===== src/rtl/balance_pid_v2_if.sv =====
// Sample/handshake bundle for the balance PID: pitch samples in, scaled control word and status out.
interface balance_pid_v2_if #(
    parameter int unsigned IN_W  = 16,
    parameter int unsigned OUT_W = 12
);
    logic                    vld;
    logic signed [IN_W-1:0]  ptch;
    logic signed [IN_W-1:0]  ptch_rt;
    logic                    pwr_up;
    logic                    rider_off;
    logic signed [OUT_W-1:0] cntrl_out;
    logic                    out_vld;
    logic [7:0]              ss_tmr;
    logic [1:0]              state;
    logic                    sat_flag;

    modport master (
        output vld, ptch, ptch_rt, pwr_up, rider_off,
        input  cntrl_out, out_vld, ss_tmr, state, sat_flag
    );

    modport slave (
        input  vld, ptch, ptch_rt, pwr_up, rider_off,
        output cntrl_out, out_vld, ss_tmr, state, sat_flag
    );
endinterface


===== src/rtl/balance_pid_v2.sv =====
// Two-stage PID for the balance loop with anti-windup integrator and a soft-start
// output scaler driven by a power-up/power-down ramp state machine.
module balance_pid_v2 #(
    parameter int unsigned IN_W       = 16,
    parameter int unsigned OUT_W      = 12,
    parameter int unsigned P_COEFF    = 9,
    parameter int unsigned D_SHIFT    = 6,
    parameter int unsigned I_SHIFT    = 6,
    parameter int unsigned SS_DIV_LOG = 11
) (
    input logic              clk,
    input logic              rst_n,
    balance_pid_v2_if.slave  bus
);

    localparam int unsigned INT_W   = 18;
    localparam int unsigned P_W     = 15;
    localparam int unsigned D_W     = 13;
    localparam int unsigned I_W     = 15;
    localparam int unsigned PW      = (SS_DIV_LOG > 0) ? SS_DIV_LOG : 1;
    localparam int unsigned PRE_MAX = (1 << SS_DIV_LOG) - 1;

    localparam int ERR_MAX = 511;
    localparam int ERR_MIN = -512;
    localparam int D_MAX   = 4095;
    localparam int D_MIN   = -4096;
    localparam int I_MAX   = 16383;
    localparam int I_MIN   = -16384;
    localparam int INT_MAX = 131071;
    localparam int INT_MIN = -131072;
    localparam int OUT_MAX = (1 <<< (OUT_W - 1)) - 1;
    localparam int OUT_MIN = -(1 <<< (OUT_W - 1));

    localparam logic [4:0] P_K5 = 5'(P_COEFF);

    typedef enum logic [1:0] {
        ST_OFF       = 2'b00,
        ST_RAMP_UP   = 2'b01,
        ST_RUN       = 2'b10,
        ST_RAMP_DOWN = 2'b11
    } state_e;

    function automatic int sat_i(input int x, input int lo, input int hi);
        if (x > hi) return hi;
        if (x < lo) return lo;
        return x;
    endfunction

    state_e                  state_q, state_nxt;
    logic [7:0]              ss_q, ss_nxt;
    logic [PW-1:0]           pre_q, pre_nxt;
    logic                    tick;

    logic signed [INT_W-1:0] integ;
    logic signed [P_W-1:0]   p_q;
    logic signed [D_W-1:0]   d_q;
    logic signed [I_W-1:0]   i_q;
    logic                    s1_vld;
    logic signed [OUT_W-1:0] cntrl_q;
    logic                    out_vld_q;
    logic                    sat_flag_q;
    logic                    sum_neg_q;

    int   err_i, p_i, d_i, i_i, integ_add;
    int   sum_i, sat_sum_i, scaled_i;
    logic hold, integ_en;

    // Stage-1 terms, integrator update and stage-2 sum/saturate/scale
    always_comb begin
        err_i     = sat_i(int'(bus.ptch), ERR_MIN, ERR_MAX);
        p_i       = err_i * int'(P_K5);
        d_i       = sat_i(-(int'(bus.ptch_rt) >>> D_SHIFT), D_MIN, D_MAX);
        i_i       = sat_i(int'(integ) >>> I_SHIFT, I_MIN, I_MAX);
        integ_add = sat_i(int'(integ) + err_i, INT_MIN, INT_MAX);
        hold      = sat_flag_q && (err_i != 0) && ((err_i < 0) == sum_neg_q);
        integ_en  = bus.vld && !hold && ((state_q == ST_RAMP_UP) || (state_q == ST_RUN));
        sum_i     = int'(p_q) + int'(i_q) + int'(d_q);
        sat_sum_i = sat_i(sum_i, OUT_MIN, OUT_MAX);
        scaled_i  = (sat_sum_i * int'(ss_q)) >>> 8;
    end

    // Integrator: clear wins over a same-cycle sample
    always_ff @(posedge clk or negedge rst_n) begin
        if (!rst_n) begin
            integ <= '0;
        end else if (bus.rider_off || (state_q == ST_OFF)) begin
            integ <= '0;
        end else if (integ_en) begin
            integ <= INT_W'(integ_add);
        end
    end

    // Two-stage datapath; I term uses the integrator value before this edge's update
    always_ff @(posedge clk or negedge rst_n) begin
        if (!rst_n) begin
            p_q        <= '0;
            d_q        <= '0;
            i_q        <= '0;
            s1_vld     <= 1'b0;
            cntrl_q    <= '0;
            out_vld_q  <= 1'b0;
            sat_flag_q <= 1'b0;
            sum_neg_q  <= 1'b0;
        end else begin
            s1_vld    <= bus.vld;
            out_vld_q <= s1_vld;
            if (bus.vld) begin
                p_q <= P_W'(p_i);
                d_q <= D_W'(d_i);
                i_q <= I_W'(i_i);
            end
            if (s1_vld) begin
                cntrl_q    <= OUT_W'(scaled_i);
                sat_flag_q <= (sum_i != sat_sum_i);
                sum_neg_q  <= (sat_sum_i < 0);
            end
        end
    end

    // Soft-start state register
    always_ff @(posedge clk or negedge rst_n) begin
        if (!rst_n) begin
            state_q <= ST_OFF;
            ss_q    <= '0;
            pre_q   <= '0;
        end else begin
            state_q <= state_nxt;
            ss_q    <= ss_nxt;
            pre_q   <= pre_nxt;
        end
    end

    // Soft-start next state; the prescaler restarts on any state change
    always_comb begin
        state_nxt = state_q;
        ss_nxt    = ss_q;
        tick      = (pre_q == PW'(PRE_MAX));
        pre_nxt   = tick ? '0 : pre_q + PW'(1);
        unique case (state_q)
            ST_OFF: begin
                ss_nxt = '0;
                if (bus.pwr_up) state_nxt = ST_RAMP_UP;
            end
            ST_RAMP_UP: begin
                if (tick && (ss_q != 8'd255)) ss_nxt = ss_q + 8'd1;
                if (!bus.pwr_up)              state_nxt = ST_RAMP_DOWN;
                else if (ss_nxt == 8'd255)    state_nxt = ST_RUN;
            end
            ST_RUN: begin
                if (!bus.pwr_up) state_nxt = ST_RAMP_DOWN;
            end
            ST_RAMP_DOWN: begin
                if (tick && (ss_q != 8'd0)) ss_nxt = ss_q - 8'd1;
                if (bus.pwr_up)             state_nxt = ST_RAMP_UP;
                else if (ss_nxt == 8'd0)    state_nxt = ST_OFF;
            end
            default: state_nxt = ST_OFF;
        endcase
        if (state_nxt != state_q) pre_nxt = '0;
    end

    assign bus.cntrl_out = cntrl_q;
    assign bus.out_vld   = out_vld_q;
    assign bus.ss_tmr    = ss_q;
    assign bus.state     = state_q;
    assign bus.sat_flag  = sat_flag_q;

endmodule


===== src/flat_wrapper.sv =====
// flat-port wrapper written by rule: the top's interface ports become plain ports
module balance_pid_v2_flat 
#(
    parameter int unsigned IN_W       = 16,
    parameter int unsigned OUT_W      = 12,
    parameter int unsigned P_COEFF    = 9,
    parameter int unsigned D_SHIFT    = 6,
    parameter int unsigned I_SHIFT    = 6,
    parameter int unsigned SS_DIV_LOG = 11
)
  (clk, rst_n, bus_vld, bus_ptch, bus_ptch_rt, bus_pwr_up, bus_rider_off, bus_cntrl_out, bus_out_vld, bus_ss_tmr, bus_state, bus_sat_flag);
  balance_pid_v2_if #(.IN_W(IN_W), .OUT_W(OUT_W)) bus_i ();
  input logic clk;
  input logic rst_n;
  input wire logic [$bits(bus_i.vld)-1:0] bus_vld;
  input wire logic [$bits(bus_i.ptch)-1:0] bus_ptch;
  input wire logic [$bits(bus_i.ptch_rt)-1:0] bus_ptch_rt;
  input wire logic [$bits(bus_i.pwr_up)-1:0] bus_pwr_up;
  input wire logic [$bits(bus_i.rider_off)-1:0] bus_rider_off;
  output wire logic [$bits(bus_i.cntrl_out)-1:0] bus_cntrl_out;
  output wire logic [$bits(bus_i.out_vld)-1:0] bus_out_vld;
  output wire logic [$bits(bus_i.ss_tmr)-1:0] bus_ss_tmr;
  output wire logic [$bits(bus_i.state)-1:0] bus_state;
  output wire logic [$bits(bus_i.sat_flag)-1:0] bus_sat_flag;
  assign bus_i.vld = bus_vld;
  assign bus_i.ptch = bus_ptch;
  assign bus_i.ptch_rt = bus_ptch_rt;
  assign bus_i.pwr_up = bus_pwr_up;
  assign bus_i.rider_off = bus_rider_off;
  assign bus_cntrl_out = bus_i.cntrl_out;
  assign bus_out_vld = bus_i.out_vld;
  assign bus_ss_tmr = bus_i.ss_tmr;
  assign bus_state = bus_i.state;
  assign bus_sat_flag = bus_i.sat_flag;
  balance_pid_v2 #(.IN_W(IN_W), .OUT_W(OUT_W), .P_COEFF(P_COEFF), .D_SHIFT(D_SHIFT), .I_SHIFT(I_SHIFT), .SS_DIV_LOG(SS_DIV_LOG)) u_core (.clk(clk), .rst_n(rst_n), .bus(bus_i));
endmodule

===== config.mk =====
export PLATFORM = asap7
export DESIGN_NAME = balance_pid_v2_flat
export DESIGN_NICKNAME = d
export VERILOG_FILES = /design/src/rtl/balance_pid_v2_if.sv /design/src/rtl/balance_pid_v2.sv /design/src/flat_wrapper.sv
export SDC_FILE = /design/constraint.sdc
export NUM_CORES = 1
export LEC_CHECK = 0
export ABC_AREA = 1
export BUFFER_PORTS_ARGS = -buffer_cell BUFx3_ASAP7_75t_R
export CELL_PAD_IN_SITES_DETAIL_PLACEMENT = 1
export CELL_PAD_IN_SITES_GLOBAL_PLACEMENT = 1
export CORE_MARGIN = 2
export CORE_UTILIZATION = 25
export CORNER = TC
export DETAILED_ROUTE_END_ITERATION = 8
export PLACE_DENSITY_LB_ADDON = 0.1
export SETUP_SLACK_MARGIN = 10.0
export SLEW_MARGIN = 10
export SYNTH_ARGS = -nofsm -noshare
export SYNTH_HDL_FRONTEND = slang
export SYNTH_SLANG_ARGS = --single-unit

===== constraint.sdc =====
# times in ps, capacitances in fF
create_clock -name clk -period 1150 [get_ports clk]
set_input_delay 0 -clock clk [delete_from_list [all_inputs] [get_ports clk]]
set_output_delay 0 -clock clk [all_outputs]
set_load 5 [all_outputs]

[Yosys cells after proc, flatten, opt, wreduce, memory -nomap -nowiden]
Cells that the tools add are included.
Storage, ports and cells
  input port bits: 37
  flip-flop bits (word level): 98
  output and inout bits: 24
  word-level logic and storage cells: 108
Cells by class
  mux-type cells: 51
  reductions and logical operators: 15
  $mul: 2
  equal/unequal tests: 9
  $add $sub $neg: 7
  order comparisons: 12
Operators with widths (number)
  $mux 32: 6
  $mux 18: 5
  $lt 32x1->1 const B: 2
  $mux 15: 3
  $mux 13: 3
  $mux 11: 3
  $add 18x32->32: 1
  $gt 32x12->1 const B: 1
  $gt 32x13->1 const B: 1
  $gt 32x18->1 const B: 1
  $lt 32x12->1 const B: 1
  $lt 32x13->1 const B: 1
  $lt 32x18->1 const B: 1
  $mul 32x5->15 const B: 1
  $mul 32x9->20: 1
  $mux 8: 4
  $ne 32x32->1: 1
  $neg 10->32: 1
  $reduce_bool 32->1: 1
  $pmux 8 s3: 1
  $add 16x13->17: 1
  $mux 17: 1
  $add 15x15->16: 1
  $gt 16x10->1 const B: 1
  27 further kinds: 53

[Depth between registers and ports, before layout]
Gate-level depths: netlist (run 1).
  depth after elaboration: 13
  mapped depth: 36
  depth with buffers taken out: 35

[Worst setup path after synthesis (run 1)]
No wires, ideal clock.
  path kind: register to register
  from: register u_core.d_q[12]
  to: register u_core.cntrl_q[10], in the netlist u_core.bus.cntrl_out[10]
  data arrival time: 1044.6 ps
  stages on the path, launching flop included: 33
  clock period less this slack: 1072.2 ps
  buffers on the path: 1
  library setup time: 27.6 ps
  data required time: 1122.4 ps
  slack: 77.8 ps
  path through: DFFASRHQNx1 INVx1 FAx1 XNOR2x2 NOR2x1 NAND2x1 NOR2x1 NAND2x2 NAND2x1 XOR2x2 NAND3x1 OAI21x1 INVx2 AO21x1 BUFx2 AND2x2 FAx1 INVx1 FAx1 INVx1 FAx1 INVx1 FAx1 NOR2x1 AO21x1 AO21x1 NAND3x1 OA211x2 OAI21x1 AOI21x1 OAI21x1 XNOR2x1 OAI21x1
Between the ends
  cells in the longest elaborated chain, start to end: 7
  elaborated cells on any way between the ends: 11
  those cells by class: add/sub: 1; mul: 1; order compare: 2; mux: 7
Ends and longest elaborated chain
  from (decl): RTL line balance_pid_v2.sv:56  | logic signed [D_W-1:0] d_q;
  from (signal assigned): RTL line balance_pid_v2.sv:109  | d_q <= D_W'(d_i);
  $add 16x13->17 (*): RTL line balance_pid_v2.sv:77  | sum_i = int'(p_q) + int'(i_q) + int'(d_q);
  $gt 32x12->1 or $lt 32x12->1 (tied branches): RTL line balance_pid_v2.sv:44, balance_pid_v2.sv:45
  $mux 11 or $mux 1 (tied branches): RTL line balance_pid_v2.sv:44, balance_pid_v2.sv:45
  $mux 32 or $mux 1 (tied branches): RTL line balance_pid_v2.sv:45  | if (x < lo) return lo;
  $mux 32: RTL line balance_pid_v2.sv:46  | return x;
  $mux 32 (*): RTL line balance_pid_v2.sv:45
  $mul 32x9->20 (*): RTL line balance_pid_v2.sv:79  | scaled_i = (sat_sum_i * int'(ss_q)) >>> 8;
  to (signal assigned): RTL line balance_pid_v2.sv:113  | cntrl_q <= OUT_W'(scaled_i);
  to (decl): RTL line balance_pid_v2.sv:59  | logic signed [OUT_W-1:0] cntrl_q;
Mark *: on every way between the ends. The rest lies on a longest branch, timed or not. The select of a mux whose other input is x is not followed.
A chain may end at the register's enable or synchronous reset.

[Final worst setup path (run 1)]
  from: register u_core.p_q[12]
  to: register u_core.cntrl_q[10], in the netlist u_core.bus.cntrl_out[10]
Between the ends
  cells in the longest elaborated chain, start to end: 8
  elaborated cells on any way between the ends: 12
  those cells by class: add/sub: 2; mul: 1; order compare: 2; mux: 7
Ends and longest elaborated chain
  from (decl): RTL line balance_pid_v2.sv:55  | logic signed [P_W-1:0] p_q;
  from (signal assigned): RTL line balance_pid_v2.sv:108  | p_q <= P_W'(p_i);
  $add 15x15->16 (*): RTL line balance_pid_v2.sv:77
  $add 16x13->17 (*): RTL line balance_pid_v2.sv:77
  $gt 32x12->1 or $lt 32x12->1 (tied branches): RTL line balance_pid_v2.sv:44, balance_pid_v2.sv:45
  $mux 11 or $mux 1 (tied branches): RTL line balance_pid_v2.sv:44, balance_pid_v2.sv:45
  $mux 32 or $mux 1 (tied branches): RTL line balance_pid_v2.sv:45
  $mux 32: RTL line balance_pid_v2.sv:46
  $mux 32 (*): RTL line balance_pid_v2.sv:45
  $mul 32x9->20 (*): RTL line balance_pid_v2.sv:79
Marked as above.

==> results of run 1 <==
## placed cells by master, fill, tap and decap left out, drive strengths merged
cell type  Yosys  final
AO22           7      7
OA21          21     21
XOR2          99     99
AOI21         68     68
INV          268    273
OAI21         48     48
AND3          23     23
NAND3          8      8
AO221          3      3
DFFASRHQN     92     92
OR4            4      4
AND4           4      4
OR5            4      4
AOI211         3      3
OR3           19     19
OR2            3      3
AOI22          4      4
OA211          6      6
AND2         103    103
OA22           1      1
NAND2         92     92
NOR2         144    144
AO32           6      6
CKINVDC        0      2
OAI22         20     20
AO21          95     95
NOR3           1      1
XNOR2         36     36
TIEHI          1     92
FA            90     90
MAJ            1      1
BUF           49    135
## worst max-delay path, delay by kind of cell, from the launching register on
family / cells / cell delay (ps)
fa+ha+maj: 4 / 269
simple gates: 8 / 197
xor+xnor: 5 / 162
flops: 1 / 71
compound gates: 10 / 240
buf+inv: 5 / 109
## cell families (layout without fill, tap and decap cells)
logic type	after synthesis	after routing	synth area share [%]
simple gates	405	405	23.1
buf+inv	317	410	9.94
fa+ha+maj	91	91	11.7
flops	92	92	22.0
other cells	1	92	0.0276
xor+xnor	135	135	13.7
compound gates	282	282	19.5
## path summary, 6_finish.rpt
check	cells after the start	to	startpoint	slack, ps
setup / recovery	32	u_core.bus.cntrl_out[10]	u_core.p_q[12]	71
max in group asynchronous	5	u_core.i_q[14]	rst_n	1074
setup reg to reg	32	u_core.bus.cntrl_out[10]	u_core.p_q[12]	71
hold reg to reg	1	u_core.d_q[7]	u_core.d_q[7]	56
hold / removal	5	u_core.d_q[8]	bus_ptch_rt[14]	6
min in group asynchronous	5	u_core.d_q[8]	rst_n	14
## layout make-up
cell class	count	area [um2]
tie cells	92	4.02
well taps	231	6.74
clock buffers	9	1.57
multi-input cells	913	108
fillers	3508	445
flip-flops and latches	92	34.9
clock inverters	7	1.25
repair buffers	126	10.5
inverters	268	11.9
## stage by stage
stage / hold WS, ps / setup slack [ps] / cells
6_report: 6.08 / 71.1 / 1738
5_1_grt: 3.21 / 8.43 / 1738
4_1_cts: 1.13 / 12.5 / 1724
3_5_place_dp: 19.8 / 16.8 / 1662
3_3_place_gp: 20.2 / 20.9 / 1661
2_1_floorplan: -21.2 / 77.8 / 1414
## sequential cells by signal, summed over array words and instances (netlist names)
signal / count
u_core.bus.state: 2
u_core.d_q: 11
u_core.bus.ss_tmr: 8
u_core.i_q: 12
u_core.s1_vld: 1
u_core.integ: 18
u_core.bus.out_vld: 1
u_core.bus.cntrl_out: 12
u_core.p_q: 14
u_core.pre_q: 11
u_core.bus.sat_flag: 1
u_core.sum_neg_q: 1
## power by group through the flow
stage	combinational, mW	clock (mW)	sequential, mW
after floorplan	0.344	0	0.0998
after global placement	0.389	0	0.104
after detailed placement	0.389	0	0.104
after CTS	0.393	0.0801	0.102
after global routing	0.419	0.0830	0.103
final	0.395	0.0775	0.101
## repair_timing
action | CTS | global route
endpoints found under the setup margin | 0 | 10
setup buffers | 0 | 14
hold buffers | 46 | 0
endpoints found under the hold margin | 66 | 0
## metal layers
metal / wire (um) / GRT usage [%] / vias up
M7: 0 / 0 / -
M6: 1 / 0 / 0
M5: 34 / 0.709 / 2
M4: 147 / 1.29 / 23
M3: 2090 / 12.5 / 223
M2: 1650 / 12.7 / 6338
M1: - / - / 4157
==> results by group, run 1 <==
Clocking
  • Clk sinks: 92
  • Worst-case clock buffer depth: 2
  • Root Buffer: BUFx8
  • Num CTS Buffers: 9
  • H-tree Lvls: 3
  • Clk Latency, worst-skew pair: 61 ps
  • CTS tree: done
  • Clock transition at path regs: 23 ps

Floorplan
  • Starting Density: 25.4%
  • Die W: 29.2 um
  • Core ar.: 624 um2
  • I/O pins: 61
  • Die ar.: 851 um2
  • Rows: 92
  • Die H: 29.2 um

Critical path
  • Data arrival, critical path: 1117 ps
  • WS Path Type: flop to flop
  • Worst path max stage delay: 94 ps
  • CP dominant cell by count: OAI21x1
  • Critical Path End Type: flop
  • CP Launch Type: flop
  • Required time worst endpoint: 1188 ps
  • Critical-path maximum fanout: 10
  • Crit-path slowest cell: FAx1

Placed design
  • GP Congestion: 0.545
  • I/O Buffers: 54
  • Half-perimeter wire length after placement: 3200 um
  • Placed cell area: 171 um2

Cells and area
  • Share of layout cells above drive strength 1: 27.9%
  • Fin nets: 1629
  • ANT cells: 0
  • Synthesis-to-layout area growth: 12.7%
  • Fin util: 28.6%
  • Final Instance Area: 179 um2

Synth
  • Async set-reset flop share out of synthesis: 100%
  • Area contributors post-synth: DFFASRHQNx1, FAx1, XOR2x2
  • Count leader, synth: INVx1
  • Post-synth top area share: 22.0%
  • FF+latch count, synth: 92
  • Syn Std Cell Area: 158 um2
  • Avg Cell Area, Syn: 0.120 um2
  • Mapped Cells: 1323
  • Commonest cells post-synth: INVx1, NOR2x1, AND2x2
  • Ys flop type: DFFASRHQNx1
  • Count of cell types in the netlist: 41
  • Synth warn: 1
  • Area leader, netlist: DFFASRHQNx1
  • Sequential share of the synthesized area: 22.0%

Pwr
  • Peak VDD IR: 1.48 mV
  • Switch Pwr: 295 uW
  • PD cells: 3220 nW/um2
  • Leak: 146 nW
  • Comb power frac: 68.9%
  • Clock power share: 13.5%
  • Final Power: 574 uW
  • P_int: 279 uW
  • Switch share: 51.4%
  • Seq pwr share: 17.7%

Timing
  • Final period util: 93.8%
  • Fmax: 927 MHz
  • Clk_skew: 5.13 ps
  • Worst-Margin Slew: 244 ps
  • RSZ-0062 raised after global routing: false
  • Tmin final: 1079 ps
  • Worst rel slew slack: 23.6%
  • Hold Vio Cnt, Final: 0
  • Setup TNS: 0 ps
  • Slew Viols, Final: 0
  • Setup violators final: 0

Routing
  • DR vias/cell: 6.18
  • Starting DRC count in detailed routing: 244
  • Post-route ant nets: 0
  • Post-detailed-routing wire length: 3930 um
  • Drt drc: 0
  • Routed vias: 10700
  • DRT Pass-1 Iters: 4
  • Post-detailed-route wirelength per cell: 2.26 um

Global route
  • Global Route Usage Sum: 5.67%
  • First-pass GRT wire length: 6100 um
  • GRT Residual Overflow: 0
  • Pin count of the biggest net entering global routing: 55
  • Number of global-route vias before repair: 10700

Status
  • Status: finished clean

Flow run
  • Max_cap viols: 0

Worst hold path
  • Hold crit path type: input pin to flop
Note: power is estimated with default switching activity, not from simulation.
==> inputs of run 2 (changes only) <==
--- a/config.mk
+++ b/config.mk
@@ -10,7 +10,7 @@
 export CELL_PAD_IN_SITES_DETAIL_PLACEMENT = 1
 export CELL_PAD_IN_SITES_GLOBAL_PLACEMENT = 1
 export CORE_MARGIN = 2
-export CORE_UTILIZATION = 25
+export CORE_UTILIZATION = 35
 export CORNER = TC
 export DETAILED_ROUTE_END_ITERATION = 8
 export PLACE_DENSITY_LB_ADDON = 0.1
==> run 2 against run 1 <==
- setup slack better by 0.43 ps
- die area is 25% lower
- global-route usage up 1.3 points
- first-iteration DRC count down 20%
- register-to-register slack is essentially flat
- worst hold slack gained 2.0 ps
- clock-buffer cell count up 2
- clock power is 24% lower
- via count grew 0.21%
- cell area shrank 0.87%
- utilization rose by 11 points
- cell count down 3.2%
- critical endpoint is now u_core.bus.cntrl_out[8]
- highest routed layer is now M5
==> results by group, run 2 (synthesis results as in run 1) <==
Clocking
  • CTS resizes: 0
  • Clk Latency, worst-skew pair: 73 ps (+11 ps)
  • Worst-case clock buffer depth: 2 (unchanged)
  • Clk sinks: 92 (unchanged)
  • Root Buffer: BUFx4
  • Num CTS Buffers: 9 (unchanged)
  • Clock transition at path regs: 32 ps (+9 ps)
  • CTS tree: done
  • H-tree Lvls: 3 (unchanged)

Status
  • Status: finished clean

Cells and area
  • Most common cell after layout, fill and taps aside: INVx1
  • Largest regs: u_core.integ: 18 flops, u_core.p_q: 14 flops
  • ANT cells: 0 (unchanged)
  • Fin nets: 1649 (+1.2%)
  • Final Instance Area: 177 um2 (-0.87%)
  • Share of layout cells above drive strength 1: 28.9% (+0.94 points)
  • Reg with most FFs: u_core.integ
  • Synthesis-to-layout area growth: 11.8%
  • Most frequent cells in the layout: INVx1, NOR2x1, AND2x2
  • Max reg flops: 18 (unchanged)

Global route
  • M3 GRT Util: 16.0% (+3.4 points)
  • First-pass GRT wire length: 5730 um (-6.1%)
  • M2 Use GR: 14.7% (+2.0 points)
  • Number of global-route vias before repair: 10800 (+1.6%)
  • GRT Residual Overflow: 0 (unchanged)
  • Global Route Usage Sum: 6.98% (+1.3 points)
  • Busiest grt layer: M3
  • Pin count of the biggest net entering global routing: 54 (-1.8%)
  • M4 Resource Use GR: 1.53% (+0.24 points)

Placed design
  • I/O Buffers: 54 (unchanged)
  • Half-perimeter wire length after placement: 2940 um (-8.0%)
  • Place WS: 9.63 ps (-7.22 ps)
  • GP Congestion: 0.550 (+0.83%)
  • Placed cell area: 169 um2 (-1.3%)

Timing
  • RSZ-0062 raised after global routing: false
  • Slew Viols, Final: 0 (unchanged)
  • Worst-Margin Slew: 232 ps (-12.7 ps)
  • Tmin final: 1078 ps (-0.425 ps)
  • Fmax: 927 MHz (about the same)
  • Final period util: 93.8% (about the same)
  • Setup violators final: 0 (unchanged)
  • Clk_skew: 5.58 ps (+0.450 ps)
  • Worst Hold Slack: 8.07 ps (+2.00 ps)
  • Worst rel slew slack: 27.6% (+4.0 points)
  • Setup TNS: 0 ps (unchanged)
  • Worst setup margin: 71.6 ps (+0.426 ps)
  • Hold Vio Cnt, Final: 0 (unchanged)

Floorplan
  • Core ar.: 446 um2 (-29%)
  • Starting Density: 35.5% (+10 points)
  • I/O pins: 61 (unchanged)
  • Die ar.: 639 um2 (-25%)
  • Die W: 25.3 um (-13%)
  • Die H: 25.3 um (-13%)
  • Rows: 78 (-15%)

Pwr
  • Final Power: 550 uW (-4.3%)
  • Peak VDD IR: 0.896 mV (-39%)
  • PD cells: 3100 nW/um2 (-3.5%)
  • Leak: 146 nW (about the same)

Critical path
  • Crit-path slowest cell: FAx1
  • R2R cell count: 31 (-3.1%)
  • CP dominant cell by count: INVx1
  • Worst path max stage delay: 77 ps (-17 ps)
  • Required time worst endpoint: 1205 ps (+17 ps)
  • Critical-path maximum fanout: 10 (unchanged)
  • CP bufs+invs: 9 (+4)
  • Levels on crit path: 31 (-3.1%)
  • R2R Path Start: u_core.d_q[12]
  • Critical Path End Type: flop
  • Data arrival, critical path: 1134 ps (+16 ps)
  • RR Endpoint: u_core.bus.cntrl_out[8]
  • CP delay by family, top: adder cells
  • Worst reg-to-reg setup slack: 72 ps (about the same)
  • CP Launch Type: flop
  • WS Path Type: flop to flop

Routing
  • Post-detailed-routing wire length: 3600 um (-8.3%)
  • Post-route ant nets: 0 (unchanged)
  • Post-detailed-route wirelength per cell: 2.14 um (-5.3%)
  • Routed vias: 10800 (+0.21%)
  • DRT Pass-1 Iters: 4 (unchanged)
  • Starting DRC count in detailed routing: 195 (-20%)
  • DR vias/cell: 6.40 (+3.5%)
  • Drt drc: 0 (unchanged)

Worst hold path
  • Hold crit path type: input pin to asynchronous set/reset pin

Flow run
  • Max_cap viols: 0 (unchanged)
[run 2: per-layer routing]
layer	wire length, um	share of wire [%]
M3	1990	55
M7	0	0
M6	0	0
M5	52	1.4
M2	1390	39
M4	161	4.5
[run 2: final cells by class]
type / count / area (um2)
Fill cell: 2892 / 269
Multi-Input combinational cell: 913 / 108
Sequential cell: 92 / 34.9
Inverter: 268 / 11.9
Timing Repair Buffer: 146 / 11.9
Tap cell: 156 / 4.55
Tie cell: 92 / 4.02
Clock buffer: 11 / 1.17
Clock inverter: 5 / 0.948
[run 2: worst register-to-register path, delay by kind of cell, from the launching register on]
family	cells	stage delay, ps
xor gates and xnor gates	3	104
buffers and inverters	9	205
adders and majority gates	5	312
DFF	1	71
AOI/OAI and AO/OA	6	150
and+or+nand+nor	8	220
[run 2: worst max-delay path by stage]
stage | startpoint | end | slack, ps
after floorplan | u_core.d_q[12] | u_core.bus.cntrl_out[10] | 78
after global placement | u_core.i_q[14] | u_core.bus.cntrl_out[11] | 23
after detailed placement | u_core.i_q[14] | u_core.bus.cntrl_out[8] | 10
after CTS | u_core.d_q[12] | u_core.bus.cntrl_out[8] | 28
after global routing | u_core.d_q[12] | u_core.bus.cntrl_out[10] | 16
final | u_core.d_q[12] | u_core.bus.cntrl_out[8] | 72
[run 2: stage by stage]
stage / cells / util, %
6_report: 1683 / 39.7
5_1_grt: 1683 / 39.7
4_1_cts: 1670 / 39.5
3_5_place_dp: 1587 / 37.9
3_3_place_gp: 1586 / 37.9
2_1_floorplan: 1414 / -
[run 2: timing repair]
item                                    CTS  global route
setup buffers                             1            13
endpoints found under the setup margin    2             9
hold buffers                             66             0
pin swaps                                 1             5
hold endpoints to repair                 80             0
[run 2: power by group]
part | switching (mW) | internal, mW | total (mW)
clock | 0.0383 | 0.0209 | 0.0592
combinational | 0.227 | 0.163 | 0.390
sequential | 0.0146 | 0.0862 | 0.101
total | 0.280 | 0.270 | 0.550
==> inputs of run 3 (changes only) <==
--- a/config.mk
+++ b/config.mk
@@ -14,6 +14,7 @@
 export CORNER = TC
 export DETAILED_ROUTE_END_ITERATION = 8
 export PLACE_DENSITY_LB_ADDON = 0.1
+export RECOVER_POWER = 100
 export SETUP_SLACK_MARGIN = 10.0
 export SLEW_MARGIN = 10
 export SYNTH_ARGS = -nofsm -noshare
==> run 3 against run 2 <==
- via count shrank 0.13%
- worst hold slack better by 0.47 ps
- setup slack got worse by 8.0 ps
- largest cell class unchanged
==> results by group, run 3 (synthesis results as in run 1) <==
Status
  • Status: finished clean

Clocking
  • Clk Latency, worst-skew pair: 73 ps (about the same)
  • CTS tree: done
  • H-tree Lvls: 3 (unchanged)
  • Clock transition at path regs: 30 ps (-2 ps)
  • Worst-case clock buffer depth: 2 (unchanged)
  • Num CTS Buffers: 9 (unchanged)
  • Clk sinks: 92 (unchanged)
  • Root Buffer: BUFx4

Routing
  • Starting DRC count in detailed routing: 183 (-6.2%)
  • DRT Pass-1 Iters: 3 (-1)
  • Wl on M2: 1400 um (+0.29%)
  • WL M3: 2000 um (+0.20%)
  • Post-route ant nets: 0 (unchanged)
  • M4 routed WL: 159 um (-1.2%)
  • Post-detailed-routing wire length: 3600 um (+0.14%)
  • Routed vias: 10800 (-0.13%)
  • DR vias/cell: 6.39 (-0.13%)
  • Drt drc: 0 (unchanged)
  • Post-detailed-route wirelength per cell: 2.14 um (+0.14%)
  • Max Used Layer: M5

Placed design
  • Place WS: 9.63 ps (unchanged)
  • I/O Buffers: 54 (unchanged)
  • Placed Instances: 1587 (unchanged)
  • GP Congestion: 0.550 (unchanged)
  • Half-perimeter wire length after placement: 2940 um (unchanged)

Timing
  • Worst setup margin: 63.6 ps (-7.99 ps)
  • RSZ-0062 raised after global routing: false
  • Worst-Margin Slew: 240 ps (+8.59 ps)
  • Final period util: 94.5% (+0.70 points)
  • Worst rel slew slack: 24.9% (-2.7 points)
  • Tmin final: 1086 ps (+7.99 ps)
  • Setup TNS: 0 ps (unchanged)
  • Clk_skew: 5.65 ps (+0.0638 ps)
  • Slew Viols, Final: 0 (unchanged)
  • Setup violators final: 0 (unchanged)
  • Fmax: 920 MHz (-0.74%)
  • Hold Vio Cnt, Final: 0 (unchanged)

Floorplan
  • Core ar.: 446 um2 (unchanged)
  • Starting Density: 35.5% (unchanged)
  • Rows: 78 (unchanged)
  • Die H: 25.3 um (unchanged)
  • Die ar.: 639 um2 (unchanged)
  • I/O pins: 61 (unchanged)
  • Die W: 25.3 um (unchanged)

Critical path
  • RR Endpoint: u_core.bus.cntrl_out[8]
  • Crit-path slowest cell: FAx1
  • R2R Path Start: u_core.d_q[12]
  • R2R cell count: 31 (unchanged)
  • Worst reg-to-reg setup slack: 64 ps (-8 ps)
  • WS Path Type: flop to flop
  • CP Launch Type: flop
  • Critical-path maximum fanout: 10 (unchanged)
  • Data arrival, critical path: 1142 ps (+8 ps)
  • Required time worst endpoint: 1205 ps (about the same)
  • Worst path max stage delay: 77 ps (about the same)
  • Critical Path End Type: flop

Cells and area
  • ANT cells: 0 (unchanged)
  • Most common cell after layout, fill and taps aside: INVx1
  • Fill cells: 2908 (+0.55%)
  • Synthesis-to-layout area growth: 11.5%
  • Fin nets: 1649 (unchanged)
  • Fin util: 39.6% (-0.11 points)
  • Non-filler cells, final: 1683 (unchanged)
  • Share of layout cells above drive strength 1: 28.8% (-0.065 points)
  • Reg with most FFs: u_core.integ
  • Max reg flops: 18 (unchanged)
  • Largest regs: u_core.integ: 18 flops, u_core.p_q: 14 flops
  • Most frequent cells in the layout: INVx1, NOR2x1, AND2x2

Global route
  • Pin count of the biggest net entering global routing: 54 (unchanged)
  • GRT Residual Overflow: 0 (unchanged)
  • Number of global-route vias before repair: 10800 (unchanged)
  • First-pass GRT wire length: 5730 um (unchanged)
  • Global Route Usage Sum: 6.98% (unchanged)

Worst hold path
  • Min-delay src: bus_pwr_up
  • WHS Endpoint: u_core.bus.state[1]
  • Hold crit path type: input pin to flop
  • Hold Crit Depth: 6

Pwr
  • PD cells: 3110 nW/um2 (about the same)
  • Leak: 144 nW (-1.2%)
  • Peak VDD IR: 0.897 mV (about the same)

Flow run
  • Max_cap viols: 0 (unchanged)
==> run 3: cell types whose count changed in the layout (fill, tap and decap cells not counted) <==
| cell | delta |
|---|---|
| INVx2 | -1 |
| BUFx2 | +33 |
| BUFx3 | -33 |
| INVx1 | +1 |
==> run 3: report_power, final <==
part / switching [mW] / internal, mW
Clock: 0.0384 / 0.0209
Sequential: 0.0146 / 0.0862
Combinational: 0.227 / 0.162
Total: 0.280 / 0.269
==> run 3: worst max-delay path by stage <==
stage | from | end | cells after the start
floorplan | u_core.d_q[12] | u_core.bus.cntrl_out[10] | 32
global placement | u_core.i_q[14] | u_core.bus.cntrl_out[11] | 32
detailed placement | u_core.i_q[14] | u_core.bus.cntrl_out[8] | 29
CTS | u_core.d_q[12] | u_core.bus.cntrl_out[8] | 30
global route | u_core.d_q[12] | u_core.bus.cntrl_out[10] | 34
finish | u_core.d_q[12] | u_core.bus.cntrl_out[8] | 31
==> run 3: what timing repair did <==
item	CTS	global route
pin swaps	1	5
hold buffers	66	0
setup endpoints to repair	2	9
resized for setup	0	0
setup buffers	1	13
endpoints found under the hold margin	80	0
==> run 3: critical path, delay by kind of cell (launching register included) <==
family,cells,cell delay [ps]
XOR/XNOR,3,103
buffers and inverters,8,190
AO/OA/AOI/OAI,6,148
flip-flops,1,71
adder cells (fa/ha/maj),5,311
AND/OR/NAND/NOR,9,240
==> run 3: per-layer routing <==
layer,vias up,track usage (%)
M3,242,16.0
M4,34,1.53
M6,0,0
M2,6279,14.7
M5,0,1.33
M7,-,0
M1,4197,-
==> run 3: through the flow <==
step	power [mW]	cell area, um2	hold slack (ps)
finish	0.548	177	8.54
global route	0.577	177	2.43
CTS	0.550	176	0.874
detailed placement	0.484	169	25.0
global placement	0.482	169	24.2
floorplan	0.443	162	-21.2
==> run 3: area by class of cell <==
cell class / count / area [um2] / area share (%)
tie cells: 92 / 4.02 / 2.28
well taps: 156 / 4.55 / 2.58
multi-input cells: 913 / 108 / 61.0
repair buffers: 146 / 11.4 / 6.45
clock buffers: 11 / 1.17 / 0.661
flip-flops and latches: 92 / 34.9 / 19.8
inverters: 268 / 11.9 / 6.72
clock inverters: 5 / 0.948 / 0.537
